===== src/rtl/pe_pkg.sv =====
// pe_pkg -- shared definitions for the XNOR-popcount processing element.
//   pe_acc_state_t : accumulator sequencing states (IDLE, HELD, FULL)
//   pcnt_w()       : width needed to hold a popcount of SIMD bits
//   sat_add()      : unsigned add clamped to 2^w-1 (w up to 31)
package pe_pkg;

  typedef enum logic [1:0] {
    IDLE = 2'd0,  // waiting for a popcount
    HELD = 2'd1,  // popcount held, waiting to be accumulated
    FULL = 2'd2   // all folds accumulated, waiting to binarize
  } pe_acc_state_t;

  function automatic int pcnt_w(input int simd);
    return $clog2(simd + 1);
  endfunction

  // Both operands arrive zero-extended to 32 bits; the 33-bit sum cannot
  // overflow, so a single compare against the limit is enough.
  function automatic logic [31:0] sat_add(input logic [31:0] a,
                                          input logic [31:0] b,
                                          input int          w);
    logic [32:0] sum;
    logic [32:0] lim;
    sum = {1'b0, a} + {1'b0, b};
    lim = (33'd1 << w) - 33'd1;
    return (sum > lim) ? lim[31:0] : sum[31:0];
  endfunction

endpackage


===== src/rtl/pe_popcount.sv =====
// pe_popcount -- combinational XNOR popcount as a balanced adder tree.
//   act  in  SIMD    : binary activations
//   wgt  in  SIMD    : binary weights
//   pcnt out PCNT_W  : number of bit positions where act == wgt
// Leaves are padded with zeros up to the next power of two; every level of
// the tree lives in its own generate scope so no array feeds back on itself.
module pe_popcount
  import pe_pkg::*;
#(
  parameter int SIMD   = 32,
  parameter int PCNT_W = pcnt_w(SIMD)
) (
  input  logic [SIMD-1:0]   act,
  input  logic [SIMD-1:0]   wgt,
  output logic [PCNT_W-1:0] pcnt
);

  localparam int LEVELS = $clog2(SIMD);
  localparam int LEAVES = 1 << LEVELS;

  logic [SIMD-1:0] match_vec;
  assign match_vec = ~(act ^ wgt);

  genvar gi, gj;
  generate
    for (gi = 0; gi <= LEVELS; gi++) begin : g_lvl
      localparam int NODES = LEAVES >> gi;
      logic [PCNT_W-1:0] sum [NODES];
      for (gj = 0; gj < NODES; gj++) begin : g_node
        if (gi == 0) begin : g_leaf
          if (gj < SIMD) begin : g_bit
            assign sum[gj] = PCNT_W'(match_vec[gj]);
          end else begin : g_pad
            assign sum[gj] = '0;
          end
        end else begin : g_add
          // A subtree sum never exceeds SIMD, so PCNT_W bits cannot overflow.
          assign sum[gj] = g_lvl[gi-1].sum[2*gj] + g_lvl[gi-1].sum[2*gj+1];
        end
      end
    end
  endgenerate

  assign pcnt = g_lvl[LEVELS].sum[0];

endmodule


===== src/rtl/pe_xnor_acc.sv =====
// pe_xnor_acc -- XNOR-popcount, fold accumulation and threshold binarization
// for one processing element, driven by strobes from the PE controller.
//   clk, rst (async, active low)
//   continuePcnt, actWord, wgtWord : capture popcount of ~(act ^ wgt)
//   continueAcc, numFolds          : accumulate held popcount (saturating)
//   binarizeStart, thr0, thr1      : compare accumulator and emit result
//   pcntDone, accDone, binValid    : one-cycle completion pulses
//   binOut                         : result, held until the next binValid
//   protoErr                       : sticky illegal-strobe flag
// Macro PE_RESIDUAL_EN: enables the second (residual) output bit using thr1;
// without it thr1 is unused and binOut[1] is always 0.
module pe_xnor_acc
  import pe_pkg::*;
#(
  parameter int SIMD   = 32,
  parameter int ACC_W  = 16,
  parameter int FOLD_W = 8
) (
  input  logic              clk,
  input  logic              rst,
  input  logic              continuePcnt,
  input  logic [SIMD-1:0]   actWord,
  input  logic [SIMD-1:0]   wgtWord,
  input  logic              continueAcc,
  input  logic [FOLD_W-1:0] numFolds,
  input  logic              binarizeStart,
  input  logic [ACC_W-1:0]  thr0,
  input  logic [ACC_W-1:0]  thr1,
  output logic              pcntDone,
  output logic              accDone,
  output logic [1:0]        binOut,
  output logic              binValid,
  output logic              protoErr
);

  localparam int PCNT_W = pcnt_w(SIMD);

  pe_acc_state_t     state_reg;
  logic [PCNT_W-1:0] pcnt_reg;
  logic [ACC_W-1:0]  acc_reg;
  logic [FOLD_W-1:0] fold_cnt_reg;
  logic [FOLD_W-1:0] num_folds_reg;

  logic [PCNT_W-1:0] pcnt_next;

  pe_popcount #(
    .SIMD   (SIMD),
    .PCNT_W (PCNT_W)
  ) u_popcount (
    .act  (actWord),
    .wgt  (wgtWord),
    .pcnt (pcnt_next)
  );

  // Fold bookkeeping. numFolds is only looked at on the first accumulate of
  // a neuron; that same cycle must already compare against it, so the
  // target bypasses the latch while the counter is still zero.
  logic [FOLD_W-1:0] folds_eff;
  logic [FOLD_W-1:0] fold_tgt;
  logic [FOLD_W-1:0] fold_inc;
  logic              last_fold;

  assign folds_eff = (numFolds == '0) ? FOLD_W'(1) : numFolds;
  assign fold_tgt  = (fold_cnt_reg == '0) ? folds_eff : num_folds_reg;
  assign fold_inc  = fold_cnt_reg + FOLD_W'(1);
  assign last_fold = (fold_inc == fold_tgt);

  logic [1:0] bin_next;

`ifdef PE_RESIDUAL_EN
  // One extra bit keeps thr0 + thr1 and acc + thr1 from wrapping.
  logic [ACC_W:0] acc_ext;
  logic [ACC_W:0] thr0_ext;
  logic [ACC_W:0] thr1_ext;
  logic           bin_hi;
  logic           bin_lo;

  assign acc_ext  = {1'b0, acc_reg};
  assign thr0_ext = {1'b0, thr0};
  assign thr1_ext = {1'b0, thr1};
  assign bin_lo   = (acc_ext >= thr0_ext);
  assign bin_hi   = bin_lo ? (acc_ext >= thr0_ext + thr1_ext)
                           : (acc_ext + thr1_ext >= thr0_ext);
  assign bin_next = {bin_hi, bin_lo};
`else
  logic unused_thr1;
  assign unused_thr1 = ^thr1;
  assign bin_next    = {1'b0, (acc_reg >= thr0)};
`endif

  always_ff @(posedge clk or negedge rst) begin
    if (!rst) begin
      state_reg     <= IDLE;
      pcnt_reg      <= '0;
      acc_reg       <= '0;
      fold_cnt_reg  <= '0;
      num_folds_reg <= '0;
      pcntDone      <= 1'b0;
      accDone       <= 1'b0;
      binOut        <= 2'b00;
      binValid      <= 1'b0;
      protoErr      <= 1'b0;
    end else begin
      pcntDone <= 1'b0;
      accDone  <= 1'b0;
      binValid <= 1'b0;

      case (state_reg)
        IDLE: begin
          if (continuePcnt) begin
            pcnt_reg  <= pcnt_next;
            pcntDone  <= 1'b1;
            state_reg <= HELD;
          end
          // Nothing is held, so there is nothing to accumulate.
          if (continueAcc) begin
            protoErr <= 1'b1;
          end
        end

        HELD: begin
          if (continueAcc) begin
            acc_reg      <= ACC_W'(sat_add(32'(acc_reg), 32'(pcnt_reg), ACC_W));
            fold_cnt_reg <= fold_inc;
            if (fold_cnt_reg == '0) begin
              num_folds_reg <= folds_eff;
            end
            if (last_fold) begin
              state_reg <= FULL;
              accDone   <= 1'b1;
              // A popcount arriving with the final fold has nowhere to go.
              if (continuePcnt) begin
                protoErr <= 1'b1;
              end
            end else if (continuePcnt) begin
              pcnt_reg <= pcnt_next;
              pcntDone <= 1'b1;
            end else begin
              state_reg <= IDLE;
            end
          end else if (continuePcnt) begin
            // Overwrites a popcount that was never accumulated.
            pcnt_reg <= pcnt_next;
            pcntDone <= 1'b1;
            protoErr <= 1'b1;
          end
        end

        FULL: begin
          if (continuePcnt || continueAcc) begin
            protoErr <= 1'b1;
          end
          if (binarizeStart) begin
            binOut       <= bin_next;
            binValid     <= 1'b1;
            acc_reg      <= '0;
            fold_cnt_reg <= '0;
            state_reg    <= IDLE;
          end
        end

        default: begin
          state_reg <= IDLE;
        end
      endcase

      if (binarizeStart && (state_reg != FULL)) begin
        protoErr <= 1'b1;
      end
    end
  end

endmodule


===== config.mk =====
export PLATFORM = ihp-sg13g2
export DESIGN_NAME = pe_xnor_acc
export DESIGN_NICKNAME = d
export VERILOG_FILES = /design/src/rtl/pe_pkg.sv /design/src/rtl/pe_popcount.sv /design/src/rtl/pe_xnor_acc.sv
export SDC_FILE = /design/constraint.sdc
export NUM_CORES = 1
export LEC_CHECK = 0
export ABC_AREA = 1
export BUFFER_PORTS_ARGS = -buffer_cell sg13g2_buf_2
export CORE_UTILIZATION = 43
export CTS_CLUSTER_SIZE = 7
export DETAILED_ROUTE_END_ITERATION = 12
export PLACE_DENSITY = 0.64
export SLEW_MARGIN = 20
export SYNTH_ARGS = -nofsm -noshare
export SYNTH_HDL_FRONTEND = slang
export SYNTH_HIERARCHICAL = 1
export SYNTH_SLANG_ARGS = --single-unit

===== constraint.sdc =====
create_clock -name clk -period 3.1 [get_ports clk]
set_clock_uncertainty 0.05 [all_clocks]
set_input_delay 0.62 -clock clk [delete_from_list [all_inputs] [get_ports clk]]
set_output_delay 0.62 -clock clk [all_outputs]
set_load 0.005 [all_outputs]

=== Word level (Yosys, flattened, before mapping) ===
Index checks and enable logic that the tools add are counted.
W data, S select, Z words.

* Output and inout port bits: 6
* Logic and storage cells: 108
* Input bits: 109
* Flip-flop bits (word level): 45

* Add/sub/neg operators: 33
* Mux-type cells: 35
* $lt $le $gt $ge: 2
* Equality and inequality tests: 12
* Reduce and logical (&&, ||, !) cells: 14
* Bitwise logic cells: 2

{| class="wikitable"
|+ Operators by type and width
! operator !! count
|-
| $add A6 B6 Y6 || 15
|-
| $mux W16 || 3
|-
| $add A1 B1 Y2 || 16
|-
| $mux W8 || 4
|-
| $not A32 Y32 || 1
|-
| $pmux W16 S2 || 1
|-
| $xor A32 B32 Y32 || 1
|-
| $mux W6 || 3
|-
| $add A16 B6 Y17 || 1
|-
| $gt A17 B16 Y1 const B || 1
|-
| $ge A16 B16 Y1 || 1
|-
| $logic_not A8 Y1 || 2
|-
| $pmux W8 S2 || 1
|-
| $mux W1 || 14
|-
| $ne A3 B3 Y1 const B || 4
|-
| $pmux W6 S2 || 1
|-
| $mux W2 || 5
|-
| $add A8 B1 Y8 const B || 1
|-
| $eq A8 B8 Y1 || 1
|-
| $ne A2 B2 Y1 const B || 4
|-
| $reduce_and A4 Y1 || 2
|-
| $pmux W2 S3 || 1
|-
| $reduce_and A2 Y1 || 3
|-
| $ne A4 B4 Y1 const B || 1
|-
| 10 further kinds || 11
|}

=== Logic depth before layout (Yosys ltp) ===
Gate-level depths: netlist (run 1).

* Word-level depth: 11
* Depth in mapped cells: 33
* Mapped depth without buffers: 33

=== Modules after synthesis ===
Netlist (run 1), hierarchy kept.

{| class="wikitable"
|+ By module, submodules not included
! module !! area each (µm²) !! times used !! sequential area each (µm²) !! cells each
|-
| pe_xnor_acc || 5094.6 || 1 || 2204.5 || 387
|-
| pe_popcount || 2563.7 || 1 || 0.0 || 273
|}

=== Worst setup path before layout (run 1) ===
Ideal clock, no wire load.

* Kind: input to register
* From: input actWord[11]
* To: register pcnt_reg[4]
* Path buffers: 0
* Stages: 23
* Required time: 2928 ps
* Library setup time: 122 ps
* Path slack: 169 ps
* Data arrival time: 2759 ps
* Cell sequence: xnor2_1 > xnor2_1 > xor2_1 > xnor2_1 > xnor2_1 > nand3_1 > nand2_2 > nand2_1 > nand3_1 > nand3_1 > o21ai_1 > nand2_1 > nand2_1 > nand2_1 > xnor2_1 > xnor2_1 > xnor2_1 > nand2_2 > nand2_1 > nand2_1 > nand2_1 > nor2_1 > a21oi_1

* Longest elaborated chain between the ends: 11

{| class="wikitable"
|+ RTL lines
! item !! line !! source
|-
| from (decl) || pe_xnor_acc.sv:22 || <nowiki>input logic [SIMD-1:0] actWord,</nowiki>
|-
| $xor A32 B32 Y32 (*) || pe_popcount.sv:22 || <nowiki>assign match_vec = ~(act ^ wgt);</nowiki>
|-
| $not A32 Y32 (*) || pe_popcount.sv:22 ||
|-
| $add A1 B1 Y2 (*) || pe_popcount.sv:38 || <nowiki>assign sum[gj] = g_lvl[gi-1].sum[2*gj] + g_lvl[gi-1].sum[2*gj+1];</nowiki>
|-
| $add A6 B6 Y6 (*) (4 in a row) || pe_popcount.sv:38 ||
|-
| via pcnt_next[4] || pe_xnor_acc.sv:44 || <nowiki>logic [PCNT_W-1:0] pcnt_next;</nowiki>
|-
| $mux W6 (*) || pe_xnor_acc.sv:110, pe_xnor_acc.sv:135, pe_xnor_acc.sv:141 ||
|-
| $mux W6 || pe_xnor_acc.sv:128 || <nowiki>if (last_fold) begin</nowiki>
|-
| $mux W6 || pe_xnor_acc.sv:122 || <nowiki>if (continueAcc) begin</nowiki>
|-
| $pmux W6 S2 (*) || pe_xnor_acc.sv:108 || <nowiki>case (state_reg)</nowiki>
|-
| to (signal assigned) || pe_xnor_acc.sv:111 || <nowiki>pcnt_reg <= pcnt_next;</nowiki>
|-
| to (signal assigned) || pe_xnor_acc.sv:136 || <nowiki>pcnt_reg <= pcnt_next;</nowiki>
|-
| to (signal assigned) || pe_xnor_acc.sv:143 || <nowiki>pcnt_reg <= pcnt_next;</nowiki>
|-
| to (decl) || pe_xnor_acc.sv:39 || <nowiki>logic [PCNT_W-1:0] pcnt_reg;</nowiki>
|}

The timed path passes the listed nets; every way through them passes the cells marked *. The select of a mux whose other input is x is not followed.
A chain may end at the register's enable or synchronous reset.

=== Worst setup path in the final report (run 1) ===
* From: input wgtWord[16]
* To: register pcnt_reg[3]

* Longest elaborated chain between the ends: 11

{| class="wikitable"
|+ RTL lines
! item !! line !! source
|-
| from (decl) || pe_xnor_acc.sv:23 || <nowiki>input logic [SIMD-1:0] wgtWord,</nowiki>
|-
| $xor A32 B32 Y32 (*) || pe_popcount.sv:22 ||
|-
| $not A32 Y32 (*) || pe_popcount.sv:22 ||
|-
| $add A1 B1 Y2 (*) || pe_popcount.sv:38 ||
|-
| $add A6 B6 Y6 (*) (4 in a row) || pe_popcount.sv:38 ||
|-
| via pcnt_next[3] || pe_xnor_acc.sv:44 ||
|-
| $mux W6 (*) || pe_xnor_acc.sv:110, pe_xnor_acc.sv:135, pe_xnor_acc.sv:141 ||
|-
| $mux W6 || pe_xnor_acc.sv:128 ||
|-
| $mux W6 || pe_xnor_acc.sv:122 ||
|-
| $pmux W6 S2 (*) || pe_xnor_acc.sv:108 ||
|}

Marks and branches as above.

==> results of run 1 <==
placed cells by master, fill, tap and decap left out, types with 4 or more instances in the layout:
cell type and count:
a21oi_2 5, nor3_1 8, nor2_1 37, xnor2_1 69, buf_4 9, buf_1 66, o21ai_1 41, nor2_2 4
nand2b_1 14, a21oi_1 31, xor2_1 22, buf_2 95, nor2b_1 7, nand2_1 174, inv_1 90, nand3_1 55
dfrbpq_1 45, a22oi_1 7, nand2_2 27
power by group:
group          internal, mW  total (mW)  switching, mW
combinational         0.949        2.14           1.19
clock                 0.110       0.242          0.131
sequential             1.07        1.16         0.0979
total                  2.12        3.55           1.42
cell families (layout without fill, tap and decap cells):
group / Yosys count / after routing / share of synthesized area (%)
buf+inv: 97 / 263 / 7.63
xor+xnor: 91 / 91 / 17.2
simple gates: 340 / 340 / 35.8
other cells: 1 / 1 / 0.0948
compound gates: 86 / 86 / 10.4
flops: 45 / 45 / 28.8
Yosys cell counts, drive strengths merged (3+ instances only):
cell | number | share of area [%]
a21oi | 36 | 4.3
a22oi | 7 | 0.99
and2 | 3 | 0.36
buf | 10 | 1.4
dfrbpq | 45 | 29
inv | 87 | 6.2
nand2 | 201 | 20
nand2b | 14 | 1.7
nand3 | 55 | 6.5
nand3b | 3 | 0.50
nand4 | 3 | 0.43
nor2 | 41 | 4.0
nor2b | 9 | 1.1
nor3 | 9 | 1.2
o21ai | 41 | 4.9
xnor2 | 69 | 13
xor2 | 22 | 4.2
metal layers:
metal	vias up	GRT usage, %	share of wire [%]
Metal2	1741	18.1	57
Metal5	-	0	0.027
Metal1	2443	-	-
Metal4	2	0.0642	1.3
Metal3	52	10.9	42
cell type report:
| class | count | area (µm²) | area share (%) |
|---|---|---|---|
| Clock buffer | 9 | 131 | 1.42 |
| Timing Repair Buffer | 164 | 1430 | 15.6 |
| Inverter | 87 | 474 | 5.14 |
| Multi-Input combinational cell | 517 | 4950 | 53.7 |
| Sequential cell | 45 | 2200 | 23.9 |
| Tie cell | 1 | 7.26 | 0.0787 |
| Clock inverter | 3 | 16.3 | 0.177 |
timing repair:
item | 4_1_cts | 5_1_grt
setup endpoints to repair | 0 | 4
setup buffers | 0 | 18
gates resized for setup | 0 | 26
final timing paths:
path | cells after the start | slack, ns | end | start
max reg2reg | 17 | 0.97 | acc_reg[2] | acc_reg[0]
min in group asynchronous | 1 | 0.53 | num_folds_reg[0] | rst
min reg2reg | 2 | 0.24 | binOut[0] | binOut[0]
max in group asynchronous | 4 | 1.74 | pcnt_reg[2] | rst
max | 24 | 0.14 | pcnt_reg[3] | wgtWord[16]
min | 2 | 0.24 | binOut[0] | binOut[0]
metrics by stage:
| stage | power, mW | hold WS [ns] | setup WS (ns) |
|---|---|---|---|
| 2_1_floorplan | 2.66 | 0.225 | 0.169 |
| 3_3_place_gp | 3.05 | 0.230 | 0.0290 |
| 3_5_place_dp | 3.14 | 0.230 | -0.163 |
| 4_1_cts | 3.38 | 0.244 | 0.0854 |
| 5_1_grt | 3.87 | 0.266 | -0.129 |
| 6_report | 3.55 | 0.242 | 0.137 |
worst max-delay path: cells and delay by family:
kind	cells	cell delay, ns
xor gates and xnor gates	8	1.15
buffers and inverters	3	0.18
and+or+nand+nor	10	0.75
AOI/OAI and AO/OA	3	0.31
==> out/metrics.cfg, run 1 <==
[drt]
vias_per_cell=5.13
wl_metal3_um=6140
drt-metal2-wl_um=8350
wirelength_um=14700
drt_iter0_drc=155
routed-wl-metal4_um=193
wl_per_cell_um=17.8
dr.pass1.iters=4
via_count=4238
drc=0
ant_nets=0

[logic_synthesis]
synthCells=660
yosysUniqueCellTypes=26
synth_warnings=4
synth_fp_nets=769
ys_seq_elements=45
avgSynthCellArea_um2=11.6
synth_ff_type=dfrbpq_1
ys_seq_area_share_pct=28.8
synth_area_um2=7660

[global_routing]
antenna_found_initial=0
grt_first_pass_wirelength_um=24200
grt_max_degree=9
grt_usage_pct=7.05
grt_pass1_vias=4301
grt_overflow_total=0

[worst_setup_path]
crit_arrival_ns=3.02
slowest_delay_ns=0.21
cp_max_fo=3
setup.worst_path.start_class=input pin
crit_required_ns=3.15
cp-end-kind=register
crit_path_top_delay_cell=xor2_1
path_class=input pin to register
worstPathCellList=buf_2 -> xnor2_1 -> xnor2_1 -> xnor2_1 -> xnor2_1 -> nand2_1 -> nand2_1 -> nand2_1 -> a21oi_2 -> xnor2_1 -> xor2_1 -> xnor2_1 -> nand3_1 -> nand2_1 -> nand2_1 -> nand2_1 -> nor2_1 -> o21ai_1 -> nand2_2 -> nand2_2 -> buf_1 -> xor2_1 -> inv_1 -> o21ai_1

[sta]
relSlewSlack_pct=90.0
setup_viol=0
fanout_violations=0
fmax_ghz=0.337
final-hold-violation-count=0
fin_crit_ns=2.96
finalCritPeriodShare_pct=95.6
worst_slew_pin_slew_ns=0.250
maxSlewViolCount=0
final.setup.tns_ns=0
grt_setup_unrepaired=yes

[cts]
h-tree-depth=3
cts_sinks=45
clk_path_buf_depth=2
cts_hold_buf=0
clock_latency_ns=0.23
cts_tree=done
root_buffer=buf_4
clk_pin_slew_worst_paths_ns=0.04
numCtsBuffers=9

[final_layout]
diodes=0
n_fill_cell=1068
drive_gt1_share_pct=17.8
largest_reg_flops=16
finish.net_count=934
design_area_um2=9220
area_growth_pct=20.4
fin_cells=826
post-route-util_pct=53.9

[placement]
gp_congestion=0.555
placed_area_um2=8790
place_hpwl_um=12400
place_inst=796
port_buffers=97

[floorplanning]
die_area_um2=28400
rows=34
tapCellCount=0
ios=115
fp.dieH_um=168
die_w_um=168
start_util_pct=44.8
core_um2=17100

[power_and_ir_drop]
ir_drop_v=0.00626
power_density_nw_per_um2=385
p_leak_nw=526

[job]
max-cap-violations=0

[hold_path]
hold_path_class=register to register

[status]
status=complete, no violations

No activity file was read; power rests on OpenSTA's default activity.
==> inputs of run 2 (changes only) <==
SYNTH_HIERARCHICAL = unset   (was 1)
==> out/metrics.cfg, run 2 <==
[cts]
clk_pin_slew_worst_paths_ns=0.05  ; about the same
cts_sinks=45  ; unchanged
cts_hold_buf=0  ; unchanged
numCtsBuffers=9  ; unchanged
h-tree-depth=3  ; unchanged
root_buffer=buf_4
clock_latency_ns=0.23  ; about the same
cts_tree=done
clk_path_buf_depth=2  ; unchanged

[placement]
dp_slack_ns=-0.0286  ; +0.135 ns
gp_congestion=0.599  ; +8.0%
port_buffers=97  ; unchanged
place_hpwl_um=12200  ; -1.8%

[sta]
maxSlewViolCount=0  ; unchanged
relSlewSlack_pct=88.0  ; -2.0 points
worst_slew_pin_slew_ns=0.300  ; +0.0504 ns
fanout_violations=0  ; unchanged
fin_hold_ws_ns=0.246  ; +0.00410 ns
finalCritPeriodShare_pct=94.8  ; -0.77 points
final-hold-violation-count=0  ; unchanged
setup_viol=0  ; unchanged
fmax_ghz=0.340  ; +0.81%
setup_ws_ns=0.161  ; +0.0238 ns
fin_crit_ns=2.94  ; -0.0238 ns

[logic_synthesis]
avgSynthCellArea_um2=12.1  ; +4.1%
yosysTopAreaCellShare_pct=29.1  ; +0.31 points
synth_fp_nets=736  ; -4.3%
ys_seq_elements=45  ; unchanged
synthCells=627  ; -5.0%
synth_common_cells=nand2_1, inv_1, xnor2_1, nor2_1, dfrbpq_1
synth_ff_type=dfrbpq_1
synth_warnings=1  ; -3
synth_area_um2=7580  ; -1.1%
yosysUniqueCellTypes=25  ; -3.8%
synth.area.top_cells=dfrbpq_1, xnor2_1, nand2_1
ys_seq_area_share_pct=29.1  ; +0.31 points
synth.most_common_cell=nand2_1
synth_top_area_cell=dfrbpq_1

[worst_setup_path]
rr_startpoint=acc_reg[1]
ff2ff_setup_slack_ns=0.41  ; -0.56 ns
crit_start=wgtWord[30]
reg2reg_to=acc_reg[5]
crit_arrival_ns=3.01  ; about the same
cp-end-kind=register
cp_max_fo=4  ; +1
crit_required_ns=3.17  ; +0.02 ns
path_class=input pin to register
r2r.worst_path.cells=26  ; +9
critPathCapture=pcnt_reg[4]
setup.worst_path.start_class=input pin

[power_and_ir_drop]
p_leak_nw=543  ; +3.1%
power_density_nw_per_um2=418  ; +8.7%
ir_drop_v=0.0143  ; +130%

[floorplanning]
start_util_pct=44.5  ; -0.32 points
tapCellCount=0  ; unchanged
die_area_um2=28100  ; -0.84%
rows=34  ; unchanged
fp.dieH_um=168  ; -0.42%
ios=115  ; unchanged
core_um2=17000  ; -0.36%
die_w_um=168  ; -0.42%

[final_layout]
area_growth_pct=16.5
final_cell_mix=nand2_1, buf_2, inv_1, xnor2_1, nor2_1
diodes=0  ; unchanged
drive_gt1_share_pct=17.6  ; -0.19 points
n_fill_cell=1062  ; -0.56%
final_common_cell=nand2_1
largest_reg_flops=16  ; unchanged
finish.net_count=869  ; -7.0%
post-route-util_pct=51.8  ; -2.1 points

[global_routing]
grt_max_degree=9  ; unchanged
grt_pass1_vias=4175  ; -2.9%
antenna_found_initial=0  ; unchanged
grt_overflow_total=0  ; unchanged
grt_usage_pct=7.06  ; +0.0077 points
grt_first_pass_wirelength_um=23800  ; -1.8%

[drt]
drt_iter0_drc=193  ; +25%
wl_per_cell_um=19.0  ; +7.0%
via_count=4129  ; -2.6%
dr.pass1.iters=6  ; +2
vias_per_cell=5.43  ; +5.7%
drc=0  ; unchanged
wirelength_um=14500  ; -1.4%
ant_nets=0  ; unchanged

[job]
max-cap-violations=0  ; unchanged

[status]
status=complete, no violations

[hold_path]
hold_path_class=register to register

## run 2: cell count changes after synthesis, moves of 7 or more
cell / before / now
nand2_1: 188 / 111
nor2_1: 38 / 62
nand3_1: 55 / 41
xor2_1: 22 / 32
xnor2_1: 69 / 78
a21o_1: 2 / 9
a22oi_1: 7 / 14
## run 2: timing repair
item,CTS,global route
setup endpoints to repair,0,9
setup buffers,0,15
resized for setup,0,12
## run 2: metrics by stage
| step | TNS [ns] | instances | area [µm²] | total power, mW |
|---|---|---|---|---|
| 2_1_floorplan | 0 | 627 | 7580 | 3.01 |
| 3_3_place_gp | 0 | 734 | 8520 | 3.30 |
| 3_5_place_dp | -0.0329 | 734 | 8520 | 3.38 |
| 4_1_cts | 0 | 746 | 8670 | 3.62 |
| 5_1_grt | -0.176 | 761 | 8830 | 4.04 |
| 6_report | 0 | 761 | 8830 | 3.69 |
## run 2: routing by layer
layer	track usage [%]	up-vias	wire length, µm	share of wire (%)
Metal5	0	-	0	0
Metal4	0	0	447	3.1
Metal3	11.5	94	6440	44
Metal2	17.4	1735	7590	52
Metal1	-	2300	-	-
## run 2: final cells by class
cell class,count,area [µm²],share of cell area [%]
inverters,83,452,5.12
flip-flops and latches,45,2200,25.0
tie cells,1,7.26,0.0822
multi-input cells,490,4890,55.4
repair buffers,130,1120,12.7
clock inverters,3,16.3,0.185
clock buffers,9,131,1.48
## run 2: worst min path at each step
| stage | cells after the start | end | from | slack [ns] |
|---|---|---|---|---|
| after global routing | 2 | protoErr | protoErr | 0.27 |
| after floorplan | 2 | protoErr | protoErr | 0.22 |
| after global placement | 2 | protoErr | protoErr | 0.23 |
| final | 2 | protoErr | protoErr | 0.25 |
| after CTS | 2 | fold_cnt_reg[3] | fold_cnt_reg[3] | 0.25 |
| after detailed placement | 2 | protoErr | protoErr | 0.23 |
## run 2: critical path: stages
cell	delay, ns
buf_2	0.06
xnor2_1	0.18
xnor2_1	0.17
nand2_2	0.10
buf_1	0.09
buf_1	0.06
buf_1	0.06
buf_1	0.06
buf_1	0.07
a21oi_1	0.09
a21oi_2	0.05
xor2_1	0.12
xnor2_1	0.15
xor2_1	0.18
xnor2_1	0.14
xnor2_1	0.13
xnor2_1	0.14
xnor2_1	0.14
nand2_2	0.08
nand2_2	0.04
nand2_2	0.07
nand3_1	0.05
nand3_1	0.09
nand2_2	0.04
## run 2: kinds of logic (layout without fill, tap and decap cells)
logic type,count (synthesis),in the layout,share of synthesized area [%]
other,1,1,0.0958
DFF,45,45,29.1
AOI/OAI and AO/OA,107,107,13.8
buffers and inverters,91,225,6.83
and+or+nand+nor,273,273,29.1
xor gates and xnor gates,110,110,21.1
## run 2: where the power goes
part	internal (mW)	total (mW)	switching [mW]
Clock	0.110	0.242	0.132
Combinational	1.03	2.31	1.28
Sequential	1.06	1.14	0.0822
Total	2.19	3.69	1.50
==> inputs of run 3 (changes only) <==
ABC_AREA = unset   (was 1)
PLACE_DENSITY = 0.61   (was 0.64)
clock period = 2.9 ns   (was 3.1 ns; I/O delays follow)
==> out/metrics.cfg, run 3 <==
[power_and_ir_drop]
p_seq_share_pct=30.2  ; -0.7 points
clkPwrFrac_pct=6.2  ; -0.4 points
ir_drop_v=0.0118  ; -18%
p_leak_nw=621  ; +15%
comb_power_share_pct=63.6  ; +1.1 points
p_int_mw=2.49  ; +14%
p_switching_mw=1.63  ; +8.9%
sw_frac_of_total_pct=39.5  ; -1.0 points
power_density_nw_per_um2=438  ; +4.6%

[worst_setup_path]
path_class=input pin to register
rr_startpoint=acc_reg[1]
reg2reg_to=acc_reg[14]
ff2ff_setup_slack_ns=0.49  ; +0.08 ns
cp-end-kind=register
setup.worst_path.start_class=input pin
crit_arrival_ns=2.77  ; -0.24 ns
worstPathCellList=buf_2 -> xnor2_1 -> xnor2_1 -> xnor2_1 -> xnor2_1 -> xor2_1 -> xnor2_1 -> xnor2_1 -> mux2_2 -> nor4_1 -> nor3_2 -> a22oi_1 -> nor2_2 -> xnor2_1 -> mux2_1
cp_common_cell=xnor2_1
crit_path_top_delay_cell=mux2_2
cp_max_fo=4  ; unchanged
r2r.worst_path.cells=13  ; -50%
slowest_delay_ns=0.25  ; +0.07 ns
crit_required_ns=2.97  ; -0.20 ns

[final_layout]
post-route-util_pct=50.3  ; -1.6 points
final_common_cell=buf_2
multi_input_area_um2=5660  ; +16%
drive_gt1_share_pct=15.5  ; -2.1 points
diodes=0  ; unchanged
n_fill_cell=1145  ; +7.8%
fin_cells=759  ; -0.26%
finish.net_count=867  ; -0.23%
final-seq-area_um2=2200  ; unchanged
area_growth_pct=14.9
largest_reg_flops=16  ; unchanged
final_cell_mix=buf_2, xnor2_1, nand2_1, o21ai_1, buf_1

[cts]
ctsResizeCount=0  ; unchanged
numCtsBuffers=9  ; unchanged
clk_path_buf_depth=2  ; unchanged
cts_sinks=45  ; unchanged
clock_latency_ns=0.23  ; about the same
cts_setup_buffers=0  ; unchanged
clk_pin_slew_worst_paths_ns=0.05  ; about the same
cts_tree=done
cts_hold_buf=0  ; unchanged
h-tree-depth=3  ; unchanged
root_buffer=buf_4

[floorplanning]
die_area_um2=30000  ; +6.5%
ios=115  ; unchanged
start_util_pct=43.7  ; -0.76 points
rows=36  ; +5.9%
fp.dieH_um=173  ; +3.2%
tapCellCount=0  ; unchanged
core_um2=18700  ; +10%
die_w_um=173  ; +3.2%

[drt]
wirelength_um=15800  ; +9.5%
wl_per_cell_um=20.9  ; +9.7%
ant_nets=0  ; unchanged
drt_iter0_drc=189  ; -2.1%
via_count=4542  ; +10%
vias_per_cell=5.98  ; +10%
drc=0  ; unchanged
dr.pass1.iters=4  ; -2

[logic_synthesis]
synth_fp_nets=732  ; -0.54%
synth.most_common_cell=xnor2_1
synth_area_um2=8200  ; +8.2%
synthCells=623  ; -0.64%
synth_top_area_cell=dfrbpq_1
yosysTopAreaCellShare_pct=26.9  ; -2.2 points
avgSynthCellArea_um2=13.2  ; +8.9%
yosysUniqueCellTypes=35  ; +40%
synth_common_cells=xnor2_1, nand2_1, o21ai_1, dfrbpq_1, nor2_1
synth.area.top_cells=dfrbpq_1, xnor2_1, o21ai_1
synth_warnings=1  ; unchanged
synth_ff_type=dfrbpq_1
ys_seq_area_share_pct=26.9  ; -2.2 points
ys_seq_elements=45  ; unchanged

[sta]
fmax_ghz=0.371
final.setup.tns_ns=0  ; unchanged
final-hold-violation-count=0  ; unchanged
setup_viol=0  ; unchanged
worst_slew_pin_slew_ns=0.382  ; +0.0819 ns
setup_ws_ns=0.201  ; +0.0406 ns
fin_crit_ns=2.70
relSlewSlack_pct=84.8  ; -3.3 points
fanout_violations=0  ; unchanged
fin_hold_ws_ns=0.245  ; -0.000628 ns
finalCritPeriodShare_pct=93.1
grt_setup_unrepaired=yes
maxSlewViolCount=0  ; unchanged

[placement]
dp_slack_ns=-0.0467  ; -0.0181 ns
place_inst=746  ; +1.6%
port_buffers=97  ; unchanged
place_hpwl_um=13300  ; +8.8%
gp_congestion=0.554  ; -7.6%

[hold_path]
whs_path_depth=2  ; unchanged
hp-start=binOut[0]
hold_path_class=register to register
holdPathEnd=binOut[0]

[global_routing]
antenna_found_initial=0  ; unchanged
grt_first_pass_wirelength_um=25900  ; +8.8%
grt_usage_pct=7.07  ; +0.012 points
grt_max_degree=9  ; unchanged
grt_pass1_vias=4446  ; +6.5%
grt_overflow_total=0  ; unchanged

[job]
max-cap-violations=0  ; unchanged

[status]
status=complete, no violations

-- run 3: worst max path at each step --
stage                            from           to  slack, ns  cells after the start
after floorplan           actWord[18]  pcnt_reg[3]       0.02                     14
after global placement     actWord[8]  pcnt_reg[3]      0.004                     15
after detailed placement   actWord[8]  pcnt_reg[3]      -0.05                     15
after CTS                  actWord[8]  pcnt_reg[3]       0.20                     15
after global routing       actWord[8]  pcnt_reg[3]      -0.02                     15
final                      actWord[9]  pcnt_reg[3]       0.20                     15
-- run 3: routing by layer --
layer   share of wire [%]  track usage, %  wire [µm]  vias to the layer above
Metal3                 40            9.92       6300                      104
Metal4                3.0           0.225        479                        0
Metal1                  -               -          -                     2446
Metal2                 57            19.3       9070                     1992
Metal5                  0               0          0                        -
-- run 3: final cells by class --
type / count / share of cell area [%]
Multi-Input combinational cell: 526 / 60.0
Inverter: 24 / 1.41
Timing Repair Buffer: 151 / 13.5
Sequential cell: 45 / 23.4
Tie cell: 1 / 0.0770
Clock inverter: 3 / 0.173
Clock buffer: 9 / 1.39
-- run 3: cells by family after synthesis --
logic type                count (synthesis)  synth area share, %
and+or+nand+nor                         249                 26.8
AOI/OAI and AO/OA                       146                 17.9
xor gates and xnor gates                108                 19.1
buffers and inverters                    51                 4.03
DFF                                      45                 26.9
muxes                                    23                 5.11
other                                     1               0.0885
-- run 3: through the flow --
step	area [µm²]	total power, mW
2_1_floorplan	8200	3.29
3_3_place_gp	9270	3.75
3_5_place_dp	9270	3.86
4_1_cts	9410	4.12
5_1_grt	9420	4.48
6_report	9420	4.12
-- run 3: power groups by stage --
stage	Clock (mW)	Sequential [mW]	Combinational, mW
2_1_floorplan	0	1.21	2.08
3_3_place_gp	0	1.25	2.50
3_5_place_dp	0	1.25	2.60
4_1_cts	0.263	1.25	2.61
5_1_grt	0.288	1.26	2.92
6_report	0.257	1.24	2.62
-- run 3: worst max-delay path, delay by kind of cell --
family | cells | cell delay [ns]
AOI/OAI and AO/OA | 1 | 0.12
xor gates and xnor gates | 8 | 1.26
buffers and inverters | 1 | 0.06
muxes | 2 | 0.37
and+or+nand+nor | 3 | 0.36
